==> config.mk <==
export PLATFORM = asap7
export DESIGN_NAME = vga_frame_reader
export DESIGN_NICKNAME = d
export VERILOG_FILES = /design/src/rtl/cam_pkg.sv /design/src/rtl/vga_timing_gen.sv /design/src/rtl/vga_frame_reader.sv
export SDC_FILE = /design/constraint.sdc
export NUM_CORES = 1
export LEC_CHECK = 0
export ABC_AREA = 1
export BUFFER_PORTS_ARGS = -buffer_cell BUFx4_ASAP7_75t_R
export CORE_ASPECT_RATIO = 0.6
export CORE_UTILIZATION = 55
export CORNER = BC
export CTS_BUF_LIST = BUFx4_ASAP7_75t_R
export DETAILED_ROUTE_END_ITERATION = 16
export PLACE_DENSITY = 0.8
export SLEW_MARGIN = 10
export SYNTH_ARGS = -nofsm -noshare
export SYNTH_HDL_FRONTEND = slang
export SYNTH_HIERARCHICAL = 1
export SYNTH_MINIMUM_KEEP_SIZE = 0
export SYNTH_SLANG_ARGS = --single-unit
==> constraint.sdc <==
# times in ps, capacitances in fF
create_clock -name i_clk -period 519 [get_ports i_clk]
set_input_delay 25.95 -clock i_clk [delete_from_list [all_inputs] [get_ports i_clk]]
set_output_delay 25.95 -clock i_clk [all_outputs]
set_load 5 [all_outputs]
==> src/rtl/cam_pkg.sv <==
// Shared types and 640x480@60 timing constants for the camera frame-buffer path.
package cam_pkg;

    localparam int unsigned VGA_H_ACTIVE = 640;
    localparam int unsigned VGA_H_FP     = 16;
    localparam int unsigned VGA_H_SYNC   = 96;
    localparam int unsigned VGA_H_BP     = 48;
    localparam int unsigned VGA_V_ACTIVE = 480;
    localparam int unsigned VGA_V_FP     = 10;
    localparam int unsigned VGA_V_SYNC   = 2;
    localparam int unsigned VGA_V_BP     = 33;
    localparam int unsigned VGA_H_TOTAL  = VGA_H_ACTIVE + VGA_H_FP + VGA_H_SYNC + VGA_H_BP;
    localparam int unsigned VGA_V_TOTAL  = VGA_V_ACTIVE + VGA_V_FP + VGA_V_SYNC + VGA_V_BP;
    localparam int unsigned FRAME_PIXELS = VGA_H_ACTIVE * VGA_V_ACTIVE;

    localparam int unsigned CNT_W = 10;
    localparam int unsigned PIX_W = 12;

    typedef struct packed {
        logic [3:0] r;
        logic [3:0] g;
        logic [3:0] b;
    } rgb444_t;

    typedef enum logic {
        IDLE = 1'b0,
        RUN  = 1'b1
    } rd_state_t;

    // Sync/active bundle carried down the read-latency delay line.
    typedef struct packed {
        logic hs;
        logic vs;
        logic act;
    } vid_ctl_t;

    localparam vid_ctl_t CTL_BLANK = '{hs: 1'b1, vs: 1'b1, act: 1'b0};

endpackage

==> src/rtl/vga_timing_gen.sv <==
// VGA h/v counters with IDLE/RUN frame gating and registered stage-0 sync/active decode.
module vga_timing_gen
    import cam_pkg::*;
#(
    parameter int unsigned H_ACTIVE = VGA_H_ACTIVE,
    parameter int unsigned H_FP     = VGA_H_FP,
    parameter int unsigned H_SYNC   = VGA_H_SYNC,
    parameter int unsigned H_BP     = VGA_H_BP,
    parameter int unsigned V_ACTIVE = VGA_V_ACTIVE,
    parameter int unsigned V_FP     = VGA_V_FP,
    parameter int unsigned V_SYNC   = VGA_V_SYNC,
    parameter int unsigned V_BP     = VGA_V_BP
) (
    input  logic             i_clk,
    input  logic             i_rstn,
    input  logic             i_en,
    output logic [CNT_W-1:0] o_h,
    output logic [CNT_W-1:0] o_v,
    output logic             o_active0,
    output logic             o_hs0,
    output logic             o_vs0,
    output logic             o_frame_start
);

    localparam int unsigned H_TOTAL  = H_ACTIVE + H_FP + H_SYNC + H_BP;
    localparam int unsigned V_TOTAL  = V_ACTIVE + V_FP + V_SYNC + V_BP;
    localparam int unsigned HS_FIRST = H_ACTIVE + H_FP;
    localparam int unsigned HS_LAST  = HS_FIRST + H_SYNC - 1;
    localparam int unsigned VS_FIRST = V_ACTIVE + V_FP;
    localparam int unsigned VS_LAST  = VS_FIRST + V_SYNC - 1;

    rd_state_t        state_q, state_d;
    logic [CNT_W-1:0] h_q, h_d, v_q, v_d;
    logic             active0_q, active0_d;
    logic             hs0_q, hs0_d;
    logic             vs0_q, vs0_d;
    logic             frame_start_q, frame_start_d;
    logic             line_end, frame_end;

    assign line_end  = (h_q == CNT_W'(H_TOTAL - 1));
    assign frame_end = line_end && (v_q == CNT_W'(V_TOTAL - 1));

    always_ff @(posedge i_clk or negedge i_rstn) begin
        if (!i_rstn) state_q <= IDLE;
        else         state_q <= state_d;
    end

    // Frames are never cut short: i_en is only sampled at frame boundaries while running.
    always_comb begin
        state_d = state_q;
        case (state_q)
            IDLE: if (i_en) state_d = RUN;
            RUN:  if (frame_end && !i_en) state_d = IDLE;
        endcase
    end

    always_comb begin
        h_d           = '0;
        v_d           = '0;
        active0_d     = 1'b0;
        hs0_d         = 1'b1;
        vs0_d         = 1'b1;
        frame_start_d = 1'b0;
        if (state_q == RUN) begin
            h_d = line_end ? '0 : h_q + CNT_W'(1);
            v_d = v_q;
            if (line_end) v_d = frame_end ? '0 : v_q + CNT_W'(1);
            active0_d     = (h_q < CNT_W'(H_ACTIVE)) && (v_q < CNT_W'(V_ACTIVE));
            hs0_d         = !((h_q >= CNT_W'(HS_FIRST)) && (h_q <= CNT_W'(HS_LAST)));
            vs0_d         = !((v_q >= CNT_W'(VS_FIRST)) && (v_q <= CNT_W'(VS_LAST)));
            frame_start_d = (h_q == '0) && (v_q == '0);
        end
    end

    always_ff @(posedge i_clk or negedge i_rstn) begin
        if (!i_rstn) begin
            h_q           <= '0;
            v_q           <= '0;
            active0_q     <= 1'b0;
            hs0_q         <= 1'b1;
            vs0_q         <= 1'b1;
            frame_start_q <= 1'b0;
        end else begin
            h_q           <= h_d;
            v_q           <= v_d;
            active0_q     <= active0_d;
            hs0_q         <= hs0_d;
            vs0_q         <= vs0_d;
            frame_start_q <= frame_start_d;
        end
    end

    assign o_h           = h_q;
    assign o_v           = v_q;
    assign o_active0     = active0_q;
    assign o_hs0         = hs0_q;
    assign o_vs0         = vs0_q;
    assign o_frame_start = frame_start_q;

endmodule

==> src/rtl/vga_frame_reader.sv <==
// Scans the frame buffer in raster order and re-aligns BRAM read data with VGA syncs.
module vga_frame_reader
    import cam_pkg::*;
#(
    parameter int unsigned ADDR_W     = 19,
    parameter int unsigned RD_LATENCY = 2,
    parameter int unsigned H_ACTIVE   = VGA_H_ACTIVE,
    parameter int unsigned H_FP       = VGA_H_FP,
    parameter int unsigned H_SYNC     = VGA_H_SYNC,
    parameter int unsigned H_BP       = VGA_H_BP,
    parameter int unsigned V_ACTIVE   = VGA_V_ACTIVE,
    parameter int unsigned V_FP       = VGA_V_FP,
    parameter int unsigned V_SYNC     = VGA_V_SYNC,
    parameter int unsigned V_BP       = VGA_V_BP
) (
    input  logic              i_clk,
    input  logic              i_rstn,
    input  logic              i_en,
    output logic [ADDR_W-1:0] o_rd_addr,
    output logic              o_rd_en,
    input  logic [PIX_W-1:0]  i_rd_data,
    output logic              o_hsync,
    output logic              o_vsync,
    output logic [3:0]        o_red,
    output logic [3:0]        o_green,
    output logic [3:0]        o_blue,
    output logic              o_active,
    output logic              o_frame_start
);

    localparam int unsigned LAST_PIX = H_ACTIVE * V_ACTIVE - 1;
    localparam int unsigned DLY_W    = $bits(vid_ctl_t) * RD_LATENCY;

    logic [CNT_W-1:0] h, v;
    logic             active0, hs0, vs0, frame_start;

    vga_timing_gen #(
        .H_ACTIVE (H_ACTIVE),
        .H_FP     (H_FP),
        .H_SYNC   (H_SYNC),
        .H_BP     (H_BP),
        .V_ACTIVE (V_ACTIVE),
        .V_FP     (V_FP),
        .V_SYNC   (V_SYNC),
        .V_BP     (V_BP)
    ) u_timing (
        .i_clk         (i_clk),
        .i_rstn        (i_rstn),
        .i_en          (i_en),
        .o_h           (h),
        .o_v           (v),
        .o_active0     (active0),
        .o_hs0         (hs0),
        .o_vs0         (vs0),
        .o_frame_start (frame_start)
    );

    logic [ADDR_W-1:0]                 addr_q, addr_d;
    vid_ctl_t [RD_LATENCY-1:0]         dly_q, dly_d;
    vid_ctl_t                          ctl0, out_q, out_d;
    rgb444_t                           rgb_q, rgb_d;

    // Address is cleared alongside the first pixel decode and steps after each read;
    // it parks on the last pixel through blanking instead of running past the frame.
    always_comb begin
        addr_d = addr_q;
        if ((h == '0) && (v == '0))
            addr_d = '0;
        else if (active0 && (addr_q != ADDR_W'(LAST_PIX)))
            addr_d = addr_q + ADDR_W'(1);
    end

    // Delay line covers the BRAM latency; the output register adds the final stage.
    always_comb begin
        ctl0  = '{hs: hs0, vs: vs0, act: active0};
        dly_d = DLY_W'({dly_q, ctl0});
        out_d = dly_q[RD_LATENCY-1];
        rgb_d = out_d.act ? rgb444_t'(i_rd_data) : '0;
    end

    always_ff @(posedge i_clk or negedge i_rstn) begin
        if (!i_rstn) begin
            addr_q <= '0;
            dly_q  <= {RD_LATENCY{CTL_BLANK}};
            out_q  <= CTL_BLANK;
            rgb_q  <= '0;
        end else begin
            addr_q <= addr_d;
            dly_q  <= dly_d;
            out_q  <= out_d;
            rgb_q  <= rgb_d;
        end
    end

    assign o_rd_addr     = addr_q;
    assign o_rd_en       = active0;
    assign o_frame_start = frame_start;
    assign o_hsync       = out_q.hs;
    assign o_vsync       = out_q.vs;
    assign o_active      = out_q.act;
    assign o_red         = rgb_q.r;
    assign o_green       = rgb_q.g;
    assign o_blue        = rgb_q.b;

endmodule
==> asap7_excerpts/config.mk <==
# Some lines of asap7/config.mk
# A value set with ?= is a default, which the design's own settings replace.
export DONT_USE_CELLS          = *x1p*_ASAP7* *xp*_ASAP7*
export DONT_USE_CELLS          += SDF* ICG*
export MIN_ROUTING_LAYER       ?= M2
export MIN_CLK_ROUTING_LAYER   ?= M4
export MAX_ROUTING_LAYER       ?= M7
==> asap7_excerpts/tech.lef <==
# Some lines of asap7/lef/asap7_tech_1x_201209.lef
LAYER M1
  TYPE ROUTING ;
  DIRECTION VERTICAL ;
  PITCH 0.036 ;
  WIDTH 0.018 ;
END M1
LAYER M2
  TYPE ROUTING ;
  DIRECTION HORIZONTAL ;
  WIDTH 0.018 ;
  PITCH 0.045 0.036 ;
END M2
LAYER M3
  TYPE ROUTING ;
  DIRECTION VERTICAL ;
  PITCH 0.036 ;
  WIDTH 0.018 ;
END M3
LAYER M4
  TYPE ROUTING ;
  DIRECTION HORIZONTAL ;
  PITCH 0.048 ;
  WIDTH 0.024 ;
END M4
LAYER M5
  TYPE ROUTING ;
  DIRECTION VERTICAL ;
  PITCH 0.048 ;
  WIDTH 0.024 ;
END M5
LAYER M6
  TYPE ROUTING ;
  DIRECTION HORIZONTAL ;
  PITCH 0.064 ;
  WIDTH 0.032 ;
END M6
LAYER M7
  TYPE ROUTING ;
  DIRECTION VERTICAL ;
  PITCH 0.064 ;
  WIDTH 0.032 ;
  TYPE ROUTING ;
  DIRECTION VERTICAL ;
END M7
# Some lines of asap7/lef/asap7sc7p5t_28_R_1x_220121a.lef
SITE asap7sc7p5t
  CLASS CORE ;
  SIZE 0.054 BY 0.270 ;
END asap7sc7p5t
==> asap7_excerpts/setRC.tcl <==
# Some lines of asap7/setRC.tcl
# kohm/um and fF/um, for estimates until the routed wires are extracted.
set_layer_rc -layer M2 -resistance 4.62311E-02 -capacitance 1.84542E-01
set_layer_rc -layer M3 -resistance 3.63251E-02 -capacitance 1.53955E-01
set_layer_rc -layer M4 -resistance 2.03083E-02 -capacitance 1.89434E-01
set_layer_rc -layer M5 -resistance 1.93005E-02 -capacitance 1.71593E-01
set_layer_rc -layer M6 -resistance 1.18619E-02 -capacitance 1.76146E-01
set_layer_rc -layer M7 -resistance 1.25311E-02 -capacitance 1.47030E-01
set_wire_rc -signal -resistance 3.23151E-02 -capacitance 1.73323E-01
set_wire_rc -clock -resistance 5.13971E-02 -capacitance 1.44549E-01
==> asap7_excerpts/cells.lib <==
/* An excerpt, not the whole library; the values are those that the flow read. It holds, for a
   selection of cell families, the type with the most instances after synthesis of run 1. It also
   covers part of the worst setup path after layout of run 1. Some of that path's arcs have their
   delay table, in full. Units and nominal conditions, the same in each file, are given once. Other
   cells, attributes and tables are omitted. */
/* asap7/lib/NLDM/asap7sc7p5t_INVBUF_RVT_FF_nldm_220122.lib.gz */
library (asap7sc7p5t_INVBUF_RVT_FF_nldm_211120) {
  delay_model : table_lookup;
  capacitive_load_unit (1,ff);
  leakage_power_unit : "1pW";
  time_unit : "1ps";
  voltage_unit : "1V";
  nom_temperature : 0;
  nom_voltage : 0.77;
  operating_conditions (PVT_0P77V_0C) {
    process : 1;
    temperature : 0;
    voltage : 0.77;
  }
  lu_table_template (delay_template_7x7_x1) {
    variable_1 : input_net_transition;
    variable_2 : total_output_net_capacitance;
  }
  cell (INVx1_ASAP7_75t_R) {
    area : 0.04374;
    leakage_power () {
      value : 32.6162;
    }
    pin (Y) {
      direction : output;
      function : "!A";
      max_capacitance : 46.08;
      timing () {
        related_pin : "A";
        timing_sense : negative_unate;
        timing_type : combinational;
        cell_rise (delay_template_7x7_x1) {
          index_1 ("5, 10, 20, 40, 80, 160, 320");
          index_2 ("0.72, 1.44, 2.88, 5.76, 11.52, 23.04, 46.08");
          values ( \
            "5.14806, 7.10554, 10.9386, 18.4988, 33.611, 63.8098, 124.057", \
            "6.61307, 8.77241, 12.5882, 20.1878, 35.2695, 65.3812, 125.717", \
            "8.68634, 11.5546, 16.0743, 23.6779, 38.7117, 68.7532, 129.057", \
            "11.5826, 15.3862, 21.4407, 30.6086, 45.8807, 76.0423, 136.01", \
            "15.5679, 20.7902, 28.861, 41.2033, 59.6935, 89.9615, 149.886", \
            "21.3729, 28.3053, 39.0587, 55.8996, 80.5968, 117.616, 178.899", \
            "30.1036, 39.2435, 53.6985, 75.924, 109.691, 159.007, 233.942" \
          );
        }
      }
    }
    pin (A) {
      direction : input;
      capacitance : 0.683716;
      rise_capacitance : 0.683678;
      fall_capacitance : 0.683716;
    }
  }
}
/* asap7/lib/NLDM/asap7sc7p5t_SIMPLE_RVT_FF_nldm_211120.lib.gz */
library (asap7sc7p5t_SIMPLE_RVT_FF_nldm_250407) {
  lu_table_template (delay_template_7x7) {
    variable_1 : input_net_transition;
    variable_2 : total_output_net_capacitance;
  }
  cell (NAND3x1_ASAP7_75t_R) {
    area : 0.16038;
    pin (Y) {
      direction : output;
      function : "(!A) + (!B) + (!C)";
      max_capacitance : 46.08;
      timing () {
        related_pin : "C";
        timing_sense : negative_unate;
        timing_type : combinational;
        cell_rise (delay_template_7x7) {
          index_1 ("5, 10, 20, 40, 80, 160, 320");
          index_2 ("0.72, 1.44, 2.88, 5.76, 11.52, 23.04, 46.08");
          values ( \
            "10.8829, 12.9302, 16.903, 24.6576, 39.9629, 70.4308, 131.238", \
            "12.5021, 14.5585, 18.5541, 26.3416, 41.675, 72.1383, 132.94", \
            "15.8824, 17.9823, 21.9882, 29.7872, 45.1398, 75.6338, 136.461", \
            "21.3146, 23.981, 28.7165, 36.8085, 52.1741, 82.6925, 143.536", \
            "29.3303, 32.8168, 38.9206, 49.321, 66.3438, 96.8911, 157.764", \
            "41.6878, 46.1812, 53.8823, 67.5979, 89.7058, 125.17, 186.273", \
            "61.5529, 67.1252, 77.2317, 94.8229, 123.673, 170.141, 242.451" \
          );
        }
      }
    }
    pin (A) {
      direction : input;
      capacitance : 1.42068;
      rise_capacitance : 1.41627;
      fall_capacitance : 1.42068;
    }
    pin (B) {
      direction : input;
      capacitance : 1.38196;
      rise_capacitance : 1.38196;
      fall_capacitance : 1.33708;
    }
    pin (C) {
      direction : input;
      capacitance : 1.33341;
      rise_capacitance : 1.33341;
      fall_capacitance : 1.28371;
    }
  }
  cell (NOR2x1_ASAP7_75t_R) {
    area : 0.08748;
    cell_leakage_power : 45.8729;
    leakage_power () {
      value : 45.8729;
    }
    pin (Y) {
      direction : output;
      function : "(!A * !B)";
      max_capacitance : 46.08;
    }
    pin (A) {
      direction : input;
      capacitance : 1.08944;
      rise_capacitance : 1.05275;
      fall_capacitance : 1.08944;
    }
    pin (B) {
      direction : input;
      capacitance : 1.10419;
      rise_capacitance : 1.10419;
      fall_capacitance : 1.10223;
    }
  }
}
/* asap7/lib/NLDM/asap7sc7p5t_SEQ_RVT_FF_nldm_220123.lib */
library (asap7sc7p5t_SEQ_RVT_FF_nldm_220123) {
  lu_table_template (delay_template_7x7) {
    variable_1 : input_net_transition;
    variable_2 : total_output_net_capacitance;
  }
  cell (DFFASRHQNx1_ASAP7_75t_R) {
    area : 0.37908;
    leakage_power () {
      value : 190.671;
    }
    pin (QN) {
      direction : output;
      function : "IQN";
      max_capacitance : 46.08;
      timing () {
        related_pin : "CLK";
        timing_sense : non_unate;
        timing_type : rising_edge;
        cell_fall (delay_template_7x7) {
          index_1 ("5, 10, 20, 40, 80, 160, 320");
          index_2 ("0.72, 1.44, 2.88, 5.76, 11.52, 23.04, 46.08");
          values ( \
            "36.5224, 40.4407, 46.7566, 56.3899, 71.9257, 99.6584, 153.253", \
            "38.0546, 41.9779, 48.2945, 57.9249, 73.4601, 101.169, 154.744", \
            "40.8568, 44.7739, 51.0991, 60.73, 76.2625, 103.966, 157.508", \
            "45.0069, 48.9207, 55.2367, 64.8754, 80.4174, 108.155, 161.747", \
            "50.5199, 54.4289, 60.7485, 70.3828, 85.9414, 113.695, 167.257", \
            "57.7569, 61.6462, 67.9493, 77.5765, 93.1119, 120.851, 174.49", \
            "66.8251, 70.6945, 76.9778, 86.5942, 102.135, 129.85, 183.41" \
          );
        }
      }
    }
    pin (CLK) {
      direction : input;
      capacitance : 0.503152;
      rise_capacitance : 0.503152;
      fall_capacitance : 0.502958;
    }
    pin (D) {
      direction : input;
      capacitance : 0.623429;
      rise_capacitance : 0.623429;
      fall_capacitance : 0.620511;
    }
    pin (RESETN) {
      direction : input;
      capacitance : 0.802909;
      rise_capacitance : 0.802909;
      fall_capacitance : 0.800303;
    }
    pin (SETN) {
      direction : input;
      capacitance : 1.16446;
      rise_capacitance : 1.16211;
      fall_capacitance : 1.16446;
    }
    ff (IQN,IQNN) {
      clear : "!SETN";
      clocked_on : "CLK";
      next_state : "!D";
      preset : "!RESETN";
    }
  }
}
; Word-level counts from Yosys, hierarchy flattened
; Cells that the tools add are included.
[totals]
word_cells = 62
in_bits = 15
output_inout_bits = 36
regBits = 65
[classes]
n_eq_ne = 4
n_addsub = 3
reduce_logical = 13
mux = 15
magnitude_cmp = 6
bitwise_logic = 1
[ops]
columns = cell, count
row1 = 2-to-1 mux 10 bit, 5
row2 = 2-to-1 mux 19 bit, 2
row3 = "adder 10 x 1 -> 10 bit, second input constant", 2
row4 = "equality test 10 bit, second input constant", 2
row5 = logical NOT 10 bit, 2
row6 = "adder 19 x 1 -> 19 bit, second input constant", 1
row7 = "!= test 19 bit, second input constant", 1
row8 = 2-to-1 mux 12 bit, 1
row9 = ">= comparator 10 bit, second input constant", 1
row10 = ">= comparator 10 x 9 -> 1 bit, second input constant", 1
row11 = "less-or-equal comparator 10 bit, second input constant", 1
row12 = "less-or-equal comparator 10 x 9 -> 1 bit, second input constant", 1
row13 = "less-than comparator 10 bit, second input constant", 1
row14 = "less-than comparator 10 x 9 -> 1 bit, second input constant", 1
row15 = logical AND 1 bit, 7
row16 = 2-to-1 mux 1 bit, 6
row17 = logical NOT 1 bit, 3
row18 = "!= test 2 bit, second input constant", 1
row19 = one-hot mux 1 bit (2 select lines), 1
row20 = nonzero test 2 bit, 1
row21 = NOT 1 bit, 1

; Longest topological paths before layout
; Gate-level depths: netlist of run 1.
[depth]
ltp_word = 5
mapped_depth = 9
ltp_nobuf = 9

; Cells and area by module
; The synthesis of run 1 kept the hierarchy.
[by_module_without_submodules]
columns = mod, cells_each, area_each_um2, instances, seq_area_each_um2
row1 = vga_frame_reader, 257, 34.365, 1, 15.163
row2 = vga_timing_gen, 164, 22.380, 1, 9.477

; Worst setup path before layout of run 1
; Ideal clock, no wire load.
[synth_timing]
path_type = reg-to-reg
startpoint = reg u_timing.h_q[4] (netlist: u_timing/o_h[4])
endpoint = reg addr_q[13] (netlist: o_rd_addr[13])
path_slack_ps = 300.4
path_stages_with_launch = 9
path_buffers = 1
synth_period_minus_slack_ps = 218.6
t_required_ps = 503.9
t_arrival_ps = 203.4
setup_time_ps = 15.1
path_cell_list = DFFASRHQNx1 > INVx1 > NOR2x1 > NAND2x1 > NOR2x1 > NAND3x1 > BUFx2 > OAI21x1 > AOI21x1
[synth_via]
elab_chain_cells = 3
word_cells_on_any_way = 4
cone_classes = mux: 1 / reduce/logical: 3
[synth_lines]
columns = element, line
row1 = "start, declared", vga_timing_gen.sv:33  ; logic [CNT_W-1:0] h_q, h_d, v_q, v_d;
row2 = "start signal, assigned", vga_timing_gen.sv:77  ; h_q <= '0;
row3 = "start signal, assigned", vga_timing_gen.sv:84  ; h_q <= h_d;
row4 = logical NOT 10 bit (*), vga_frame_reader.sv:67  ; if ((h == '0) && (v == '0))
row5 = logical AND 1 bit (*), vga_frame_reader.sv:67
row6 = 2-to-1 mux 19 bit or nonzero test 2 bit (tied branches), -
row7 = "end signal, assigned", vga_frame_reader.sv:88  ; addr_q <= addr_d;
row8 = "end, declared", vga_frame_reader.sv:58  ; logic [ADDR_W-1:0] addr_q, addr_d;
; Every way passes the cells marked *; elsewhere a longest branch is shown, timed or not.
; A chain may end at the register's enable or synchronous reset.

; Final worst setup path of run 1
[layout_timing]
startpoint = reg u_timing.h_q[4] (netlist: u_timing/o_h[4])
endpoint = reg addr_q[16] (netlist: o_rd_addr[16])
; Same word-level chain as after synthesis.

; Cells and area after synthesis of run 1, for the excerpt's cell types
[synth_cell_usage]
columns = cell, count, area_um2
row1 = INVx1, 83, 3.630
row2 = DFFASRHQNx1, 65, 24.640
row3 = NOR2x1, 60, 5.249
row4 = NAND3x1, 14, 2.245
row5 = other types (26), 199, 20.981
row6 = all cells, 421, 56.745

; Worst setup path after layout of run 1, arc by arc
; Extracted parasitics: loads include the wires, and delays are computed at the effective capacitance, not at the whole load.
[layout_launch]
path_type = reg-to-reg
launch_clock_arrival_ps = 47.3
[layout_path_arcs]
columns = cell, arc, edges, input_wire_delay_ps, in_slew_ps, fanout, load_cap_fF, arc_delay_ps
row1 = DFFASRHQNx1, CLK to QN, rise to fall, 0.0, 17.9, 5, 6.25, 61.1
row2 = INVx1, A to Y, fall to rise, 1.0, 44.3, 4, 4.38, 27.0
row3 = NOR2x1, A to Y, rise to fall, 0.3, 36.7, 1, 1.13, 15.0
row4 = NAND2x1, B to Y, fall to rise, 0.1, 16.0, 1, 1.13, 10.6
row5 = NOR2x1, B to Y, rise to fall, 0.0, 12.9, 2, 2.47, 12.3
row6 = NAND3x1, C to Y, fall to rise, 0.1, 17.8, 13, 20.19, 64.3
row7 = NAND2x2, A to Y, rise to fall, 4.4, 139.0, 5, 6.34, 21.6
row8 = NAND2x1, A to Y, fall to rise, 0.9, 34.7, 1, 2.39, 21.5
row9 = NAND2x2, B to Y, rise to fall, 0.3, 24.9, 1, 0.66, 6.6
[layout_path_end]
t_arrival_ps = 294.4
t_required_ps = 563.0
path_slack_ps = 268.6

==> flow_summary.ini, run 1 <==
[run_status]
status = finished, final reports clean

[synthesis]
synthCells = 421
ys_seq_area_share_pct = 43.4
synth_area_um2 = 56.7
ys.warnings.count = 33
synth_ff_type = DFFASRHQNx1
synth_top_area_share_pct = 43.4
synthArstFlopShare_pct = 100
yosys.area.top_type = DFFASRHQNx1
yosysUniqueCellTypes = 30
synth-seq-cells = 65
synth.avg_cell_area_um2 = 0.135
yosysMostFrequentCell = INVx1
synth_common_cells = INVx1, DFFASRHQNx1, NOR2x1
synth_area_leaders = DFFASRHQNx1, NOR2x1, NAND2x1

[sta]
tightest_slew_ps = 173
slew_headroom_pct = 45.8
post-route-min-period_ps = 250
rsz0062_at_grt = false
setup_viol = 0
whs_ps = 4.98
finalCritPeriodShare_pct = 48.2
setup-tns-final_ps = 0
fmax_ghz = 3.99
slew_violations = 0
hold_viol = 0
finClkSkew_ps = 3.53

[die]
dieArea_um2 = 149
die_y_um = 9.87
ios = 51
row_count = 28
coreArea_um2 = 98.8
die_width_um = 15.1
start_util_pct = 57.4

[clocking]
cts_max_path_buffers = 2
cts_buffers = 9
worstSkewPairLatency_ps = 48
cts-htree-levels = 3
clk_pin_slew_ps = 18
cts_setup_buffers = 0
cts_tree = built
cts_sinks = 65
cts-root-buf = BUFx4
cts-resized-gates = 0

[job]
maxCapViolCount = 0

[routing]
dr.pass1.iters = 4
drc_errors = 0
drtIter0Drc = 82
vias = 3848
wirelength_um = 1070
via_per_inst = 6.26
routedWlPerCell_um = 1.74
drtAntennaViolNets = 0

[grt]
grt_pass1_vias = 3434
grtUsageTotal_pct = 9.09
grt_max_degree = 66
grt_overflow = 0
grt_pass1_wl_um = 1710

[critical_path]
cpMaxStageDelayCell = NAND3x1
crit_chain = INVx1 > NOR2x1 > NAND2x1 > NOR2x1 > NAND3x1 > NAND2x2 > NAND2x1 > NAND2x2
critPathArrivalTime_ps = 294
crit_path_start_kind = register
worstSetupEndpointType = register
path_buf_inv = 1
max_stage_delay_ps = 64
crit_fanout = 13
crit_type = reg -> reg
cp_data_required_time_ps = 563
crit_family = simple AND/OR/NAND/NOR gates

[power_and_ir_drop]
p_per_area_nw_per_um2 = 7970
finalPower_mw = 0.547
ir_drop_v = 0.00217
p_leak_nw = 35.6

[final_layout]
final_util_pct = 69.4
fin_cells = 615
areaGrowthSynthToFinish_pct = 20.8
antennaDiodeCount = 0
fin_nets = 569
layout-drive-gt1-share_pct = 24.7

[placed_design]
dp.cells = 583
place_congestion = 0.578
port_buffers = 50
dpl.hpwl_um = 830

[min_path]
hp-class = in -> reg
kinds of logic after synthesis:
kind of cell,after synthesis,synth area share (%)
buf+inv,94,8.12
other cells,2,0.154
compound gates,60,11.6
flops,65,43.4
simple gates,194,35.0
xor+xnor,6,1.70
where the power goes:
part / switching, mW / internal (mW) / leakage, nW
registers: 0.0285 / 0.178 / 7.40
clock network: 0.0804 / 0.0506 / 1.17
logic: 0.123 / 0.0861 / 27.0
total: 0.232 / 0.315 / 35.6
tightest hold or removal path, stage by stage:
cell    delay [ps]
BUFx2           10
BUFx4           17
AND2x2          13
cell usage in the layout, fill, tap and decap left out, drive strengths merged:
| cell type | netlist | routed |
|---|---|---|
| INV | 87 | 93 |
| DFFASRHQN | 65 | 65 |
| AOI211 | 1 | 1 |
| OR4 | 2 | 2 |
| NAND3 | 14 | 14 |
| OA21 | 5 | 5 |
| BUF | 7 | 75 |
| TIEHI | 2 | 65 |
| OR2 | 1 | 1 |
| NOR2 | 68 | 68 |
| XOR2 | 6 | 6 |
| NAND2 | 65 | 65 |
| OR5 | 3 | 3 |
| AO21 | 13 | 13 |
| OAI21 | 16 | 16 |
| AND5 | 1 | 1 |
| AO32 | 1 | 1 |
| AND3 | 9 | 9 |
| CKINVDC | 0 | 1 |
| AND2 | 22 | 22 |
| OR3 | 1 | 1 |
| NOR3 | 8 | 8 |
| AOI21 | 24 | 24 |
sequential cells by signal, summed over array words and instances (netlist names):
name and flops:
dly_d 3, dly_q 3, o_active 1, o_blue 4, o_green 4, o_hsync 1
o_rd_addr 19, o_red 4, o_vsync 1, u_timing/o_active0 1, u_timing/o_frame_start 1, u_timing/o_h 10
u_timing/o_hs0 1, u_timing/o_v 10, u_timing/o_vs0 1, u_timing/state_q 1
per-layer routing:
layer / wire length, µm / part of all wire (%) / up-vias / global-route usage [%]
M6: 0 / 0 / 0 / 0
M5: 19 / 1.8 / 0 / 2.16
M1: - / - / 1481 / -
M7: 0 / 0 / - / 0
M2: 456 / 43 / 2108 / 24.8
M3: 447 / 42 / 235 / 14.6
M4: 145 / 14 / 24 / 3.62
final timing paths:
check	startpoint	endpoint	slack, ps	cells after the start
worst max register to register	u_timing/o_h[4]$_DFF_PN0_	o_rd_addr[16]$_DFFE_PN0P_	269	8
min in group asynchronous	i_rstn	o_rd_addr[15]$_DFFE_PN0P_	8	3
worst min-delay path	i_rd_data[0]	o_blue[0]$_DFF_PN0_	5	3
worst max-delay path	u_timing/o_h[4]$_DFF_PN0_	o_rd_addr[16]$_DFFE_PN0P_	269	8
worst min register to register	u_timing/o_hs0$_DFF_PN1_	dly_d[5]$_DFF_PN1_	29	1
max in group asynchronous	i_rstn	o_hsync$_DFF_PN1_	423	3
timing repair:
action	in CTS	in global routing
endpoints found under the setup margin	0	0
hold endpoints to repair	33	4
hold buffers	14	1
final cells by class:
cell class / instances / area (µm²)
Tie cell: 65 / 2.84
Multi-Input combinational cell: 260 / 27.4
Fill cell: 531 / 30.3
Sequential cell: 65 / 24.6
Clock buffer: 9 / 0.919
Inverter: 87 / 3.91
Tap cell: 56 / 1.63
Timing Repair Buffer: 66 / 6.34
Clock inverter: 7 / 0.846
per-stage QoR:
step / worst slack (ps) / cell area [µm²]
2_1_floorplan: 300 / 59.5
3_3_place_gp: 267 / 65.5
3_5_place_dp: 261 / 65.5
4_1_cts: 258 / 68.3
5_1_grt: 262 / 68.5
6_report: 269 / 68.5
(Power assumes the default switching activity.)
==> run 2: changes to the inputs <==
--- a/config.mk
+++ b/config.mk
@@ -12,7 +12,7 @@
 export CORNER = BC
 export CTS_BUF_LIST = BUFx4_ASAP7_75t_R
 export DETAILED_ROUTE_END_ITERATION = 16
-export PLACE_DENSITY = 0.8
+export PLACE_DENSITY = 0.83
 export SLEW_MARGIN = 10
 export SYNTH_ARGS = -nofsm -noshare
 export SYNTH_HDL_FRONTEND = slang
==> constraint.sdc (replaced) <==
# times in ps, capacitances in fF
create_clock -name i_clk -period 221 [get_ports i_clk]
set_input_delay 11.05 -clock i_clk [delete_from_list [all_inputs] [get_ports i_clk]]
set_output_delay 11.05 -clock i_clk [all_outputs]
set_load 5 [all_outputs]
==> flow_summary.ini, run 2 (same netlist as run 1, synthesis figures left out) <==
[run_status]
status = finished, final reports clean

[placed_design]
placed_area_um2 = 68.2
pre_cts_slack_ps = 8.75
dpl.hpwl_um = 856
place_congestion = 0.590
port_buffers = 50

[grt]
grtUsageTotal_pct = 9.68
grt_max_degree = 36
grt_pass1_wl_um = 1810
grt_pass1_vias = 3657
grt_overflow = 0

[critical_path]
ff2ff_setup_slack_ps = 5
worstSetupEndpointType = register
path_buf_inv = 0
cpMaxStageDelayCell = DFFASRHQNx1
crit_family = simple AND/OR/NAND/NOR gates
critPathArrivalTime_ps = 249
crit_fanout = 8
crit_type = reg -> reg
cp_common_cell = NAND2x2
max_stage_delay_ps = 53
crit_chain = NOR2x2 > NAND2x2 > NOR2x2 > NAND2x2 > OAI21x1 > NAND2x2 > NAND2x1 > NAND2x2
cp_data_required_time_ps = 254
crit_path_start_kind = register

[sta]
post-route-min-period_ps = 216
hold_viol = 0
finClkSkew_ps = 3.86
slew_violations = 0
fmax_ghz = 4.64
slew_headroom_pct = 68.2
setup_ws_ps = 5.31
setup_viol = 0
whs_ps = 2.61
tightest_slew_ps = 102
finalCritPeriodShare_pct = 97.6

[routing]
via_per_inst = 6.22
routedWlPerCell_um = 1.70
top_layer = M5
wl_m3_um = 483
dr_wl_m4_um = 173
dr.pass1.iters = 4
vias = 4144
wirelength_um = 1140
drtIter0Drc = 140
drc_errors = 0
wl_m2_um = 456
drtAntennaViolNets = 0

[final_layout]
layout_common_cells = INVx1, DFFASRHQNx1, TIEHIx1
antennaDiodeCount = 0
largest_reg_flops = 19
areaGrowthSynthToFinish_pct = 28.3
final_util_pct = 73.7
fin_nets = 620
fin_area_um2 = 72.8
final_common_cell = INVx1
layout-drive-gt1-share_pct = 31.1

[clocking]
cts_sinks = 65
cts-root-buf = BUFx4
cts_max_path_buffers = 2
cts_tree = built
clk_pin_slew_ps = 20
cts_buffers = 9
cts-htree-levels = 3
worstSkewPairLatency_ps = 48

[min_path]
hp-class = in -> reg

[die]
row_count = 28
coreArea_um2 = 98.8
start_util_pct = 57.4
dieArea_um2 = 149
die_width_um = 15.1
ios = 51
die_y_um = 9.87

[power_and_ir_drop]
p_sw_mw = 0.557
p_per_area_nw_per_um2 = 18200
clkPwrFrac_pct = 23.4
p_leak_nw = 40.6
internal_power_mw = 0.770
finalPower_mw = 1.33
p_comb_share_pct = 40.9
p_seq_share_pct = 35.6
ir_drop_v = 0.00517
swShare_pct = 42.0

[job]
maxCapViolCount = 0
run 2: cell types whose count changed in the layout (fill, tap and decap cells not counted):
| cell | delta |
|---|---|
| NOR2x1 | -1 |
| NOR2x2 | +1 |
| BUFx2 | +19 |
| BUFx3 | +32 |
run 2: worst paths after layout:
| kind | from | endpoint | cells after the start |
|---|---|---|---|
| max in group asynchronous | i_rstn | u_timing/o_frame_start$_DFF_PN0_ | 5 |
| hold reg to reg | dly_d[5]$_DFF_PN1_ | dly_q[5]$_DFF_PN1_ | 1 |
| setup / recovery | o_rd_addr[1]$_DFFE_PN0P_ | o_rd_addr[14]$_DFFE_PN0P_ | 8 |
| min in group asynchronous | i_rstn | o_rd_addr[13]$_DFFE_PN0P_ | 4 |
| setup reg to reg | o_rd_addr[1]$_DFFE_PN0P_ | o_rd_addr[14]$_DFFE_PN0P_ | 8 |
| hold / removal | i_rd_data[1] | o_blue[1]$_DFF_PN0_ | 4 |
run 2: metal layers:
| metal | GRT usage, % | vias to the layer above |
|---|---|---|
| M7 | 0 | - |
| M6 | 0 | 0 |
| M5 | 2.13 | 0 |
| M4 | 4.20 | 30 |
| M3 | 16.1 | 279 |
| M2 | 25.6 | 2252 |
| M1 | - | 1583 |
run 2: area by class of cell:
cell class | count | area (µm²)
clock buffer | 9 | 0.919
clock inverter | 7 | 0.846
fill | 517 | 26.0
inverter | 87 | 3.91
multi-input combinational | 260 | 27.5
sequential | 65 | 24.6
tap | 56 | 1.63
tie | 65 | 2.84
timing repair buffer | 117 | 10.5
run 2: what timing repair did:
item | 4_1_cts | 5_1_grt
hold buffers | 30 | 4
setup endpoints to repair | 0 | 3
setup buffers | 0 | 3
gates resized for setup | 0 | 1
endpoints found under the hold margin | 70 | 4
run 2: power by group through the flow:
stage               combinational, mW  sequential, mW  clock, mW
global route                    0.566           0.475      0.327
CTS                             0.529           0.473      0.312
floorplan                       0.385           0.487          0
global placement                0.512           0.480          0
finish                          0.543           0.473      0.311
detailed placement              0.516           0.482          0
run 2: worst register-to-register path, stage by stage (launching register included):
cell	delay, ps
DFFASRHQNx1	53
NOR2x2	19
NAND2x2	25
NOR2x2	24
NAND2x2	12
OAI21x1	22
NAND2x2	24
NAND2x1	14
NAND2x2	8
run 2: stage by stage:
step / setup TNS [ps] / instances
2_1_floorplan: 0 / 484
3_3_place_gp: 0 / 613
3_5_place_dp: 0 / 613
4_1_cts: 0 / 659
5_1_grt: -0.922 / 666
6_report: 0 / 666
==> run 3: changes to the inputs <==
--- a/config.mk
+++ b/config.mk
@@ -12,7 +12,7 @@
 export CORNER = BC
 export CTS_BUF_LIST = BUFx4_ASAP7_75t_R
 export DETAILED_ROUTE_END_ITERATION = 16
-export PLACE_DENSITY = 0.83
+export PLACE_DENSITY = 0.92
 export SLEW_MARGIN = 10
 export SYNTH_ARGS = -nofsm -noshare
 export SYNTH_HDL_FRONTEND = slang
==> flow_summary.ini, run 3 (same netlist as run 1, synthesis figures left out) <==
[sta]
fmax_ghz = 4.74
finClkSkew_ps = 3.26
tightest_slew_ps = 138
slew_headroom_pct = 56.9
slew_violations = 0
rsz0062_at_grt = false
setup-tns-final_ps = 0
setup_viol = 0
post-route-min-period_ps = 211
finalCritPeriodShare_pct = 95.4
hold_viol = 0
whs_ps = 3.18

[critical_path]
critPathArrivalTime_ps = 245
cp_data_required_time_ps = 255
worstSetupEndpointType = register
crit_path_start_kind = register
cpMaxStageDelayCell = DFFASRHQNx1
crit_chain = INVx1 > NOR2x1 > NAND3x1 > NOR2x1 > INVx1 > NOR2x1 > BUFx3 > AOI21x1 > NAND2x1 > NAND2x2
cp_common_cell = NOR2x1
ff2ff_path_depth = 10
crit_type = reg -> reg
max_stage_delay_ps = 51
crit_fanout = 7

[placed_design]
place_congestion = 0.605
dp.cells = 605
port_buffers = 50
dpl.hpwl_um = 855

[final_layout]
areaGrowthSynthToFinish_pct = 25.8
final_common_cell = INVx1
fin_nets = 608
layout_common_cells = INVx1, DFFASRHQNx1, TIEHIx1
antennaDiodeCount = 0
layout-drive-gt1-share_pct = 29.6
largest_reg_flops = 19
fin_cells = 654

[power_and_ir_drop]
ir_drop_v = 0.00572
p_seq_share_pct = 36.6
swShare_pct = 41.6
internal_power_mw = 0.758
p_leak_nw = 39.1
clkPwrFrac_pct = 22.5
p_comb_share_pct = 40.9
p_sw_mw = 0.541
p_per_area_nw_per_um2 = 18200

[clocking]
cts-htree-levels = 3
cts-root-buf = BUFx4
cts_sinks = 65
cts_tree = built
cts_buffers = 9
clk_pin_slew_ps = 18
cts-resized-gates = 0
worstSkewPairLatency_ps = 47
cts_max_path_buffers = 2

[routing]
wirelength_um = 1120
via_per_inst = 6.20
drtAntennaViolNets = 0
routedWlPerCell_um = 1.71
dr.pass1.iters = 4
drc_errors = 0
vias = 4056
drtIter0Drc = 78

[die]
start_util_pct = 57.4
die_y_um = 9.87
die_width_um = 15.1
row_count = 28
dieArea_um2 = 149
coreArea_um2 = 98.8
ios = 51

[min_path]
hp-class = in -> reg
hold_depth = 4

[grt]
grt_max_degree = 48
grt_overflow = 0
grtUsageTotal_pct = 9.68
grt_pass1_wl_um = 1830
grt_pass1_vias = 3819

[job]
maxCapViolCount = 0

[run_status]
status = finished, final reports clean
## run 3: critical path: cells and delay by family, from the launching register on
family / cells / cell delay (ps)
AND/OR/NAND/NOR: 6 / 78
buffers and inverters: 3 / 55
flip-flops: 1 / 51
AO/OA/AOI/OAI: 1 / 12
## run 3: area by class of cell
cell class	instances	area, µm²
Tie cell	65	2.84
Timing Repair Buffer	105	9.48
Fill cell	480	27.4
Sequential cell	65	24.6
Clock buffer	9	0.919
Tap cell	56	1.63
Inverter	87	3.91
Multi-Input combinational cell	260	27.4
Clock inverter	7	0.554
## run 3: power groups by stage
stage          sequential [mW]  clock, mW  combinational (mW)
2_1_floorplan            0.487          0               0.385
3_3_place_gp             0.483          0               0.501
3_5_place_dp             0.484          0               0.509
4_1_cts                  0.475      0.295               0.522
5_1_grt                  0.478      0.307               0.553
6_report                 0.475      0.292               0.531
## run 3: stage by stage
step | setup WS (ps) | power [mW] | util, % | area (µm²)
floorplan | 2.42 | 0.872 | - | 59.5
global placement | 17.0 | 0.984 | 68.3 | 67.5
detailed placement | 10.9 | 0.993 | 68.3 | 67.5
CTS | 5.84 | 1.29 | 71.9 | 71.0
global route | 3.46 | 1.34 | 72.3 | 71.4
finish | 10.1 | 1.30 | 72.3 | 71.4
## run 3: routing by layer
layer	wire length, µm	share of wire [%]	track usage [%]
M2	432	39	24.1
M3	496	44	17.3
M4	166	15	4.09
M5	23	2.1	2.16
M6	0	0	0
M7	0	0	0
## run 3: path summary, 6_finish.rpt
| path | endpoint | start | slack [ps] |
|---|---|---|---|
| min in group asynchronous | o_rd_addr[16]$_DFFE_PN0P_ | i_rstn | 7 |
| max | o_rd_addr[16]$_DFFE_PN0P_ | u_timing/o_v[2]$_DFFE_PN0P_ | 10 |
| max in group asynchronous | u_timing/o_hs0$_DFF_PN1_ | i_rstn | 144 |
| min reg2reg | o_hsync$_DFF_PN1_ | dly_q[5]$_DFF_PN1_ | 29 |
| min | o_green[1]$_DFF_PN0_ | i_rd_data[5] | 3 |
| max reg2reg | o_rd_addr[16]$_DFFE_PN0P_ | u_timing/o_v[2]$_DFFE_PN0P_ | 10 |
## run 3: timing repair
item,in CTS,in global routing
hold endpoints to repair,70,2
setup endpoints to repair,0,3
hold buffers,29,1
setup buffers,0,3
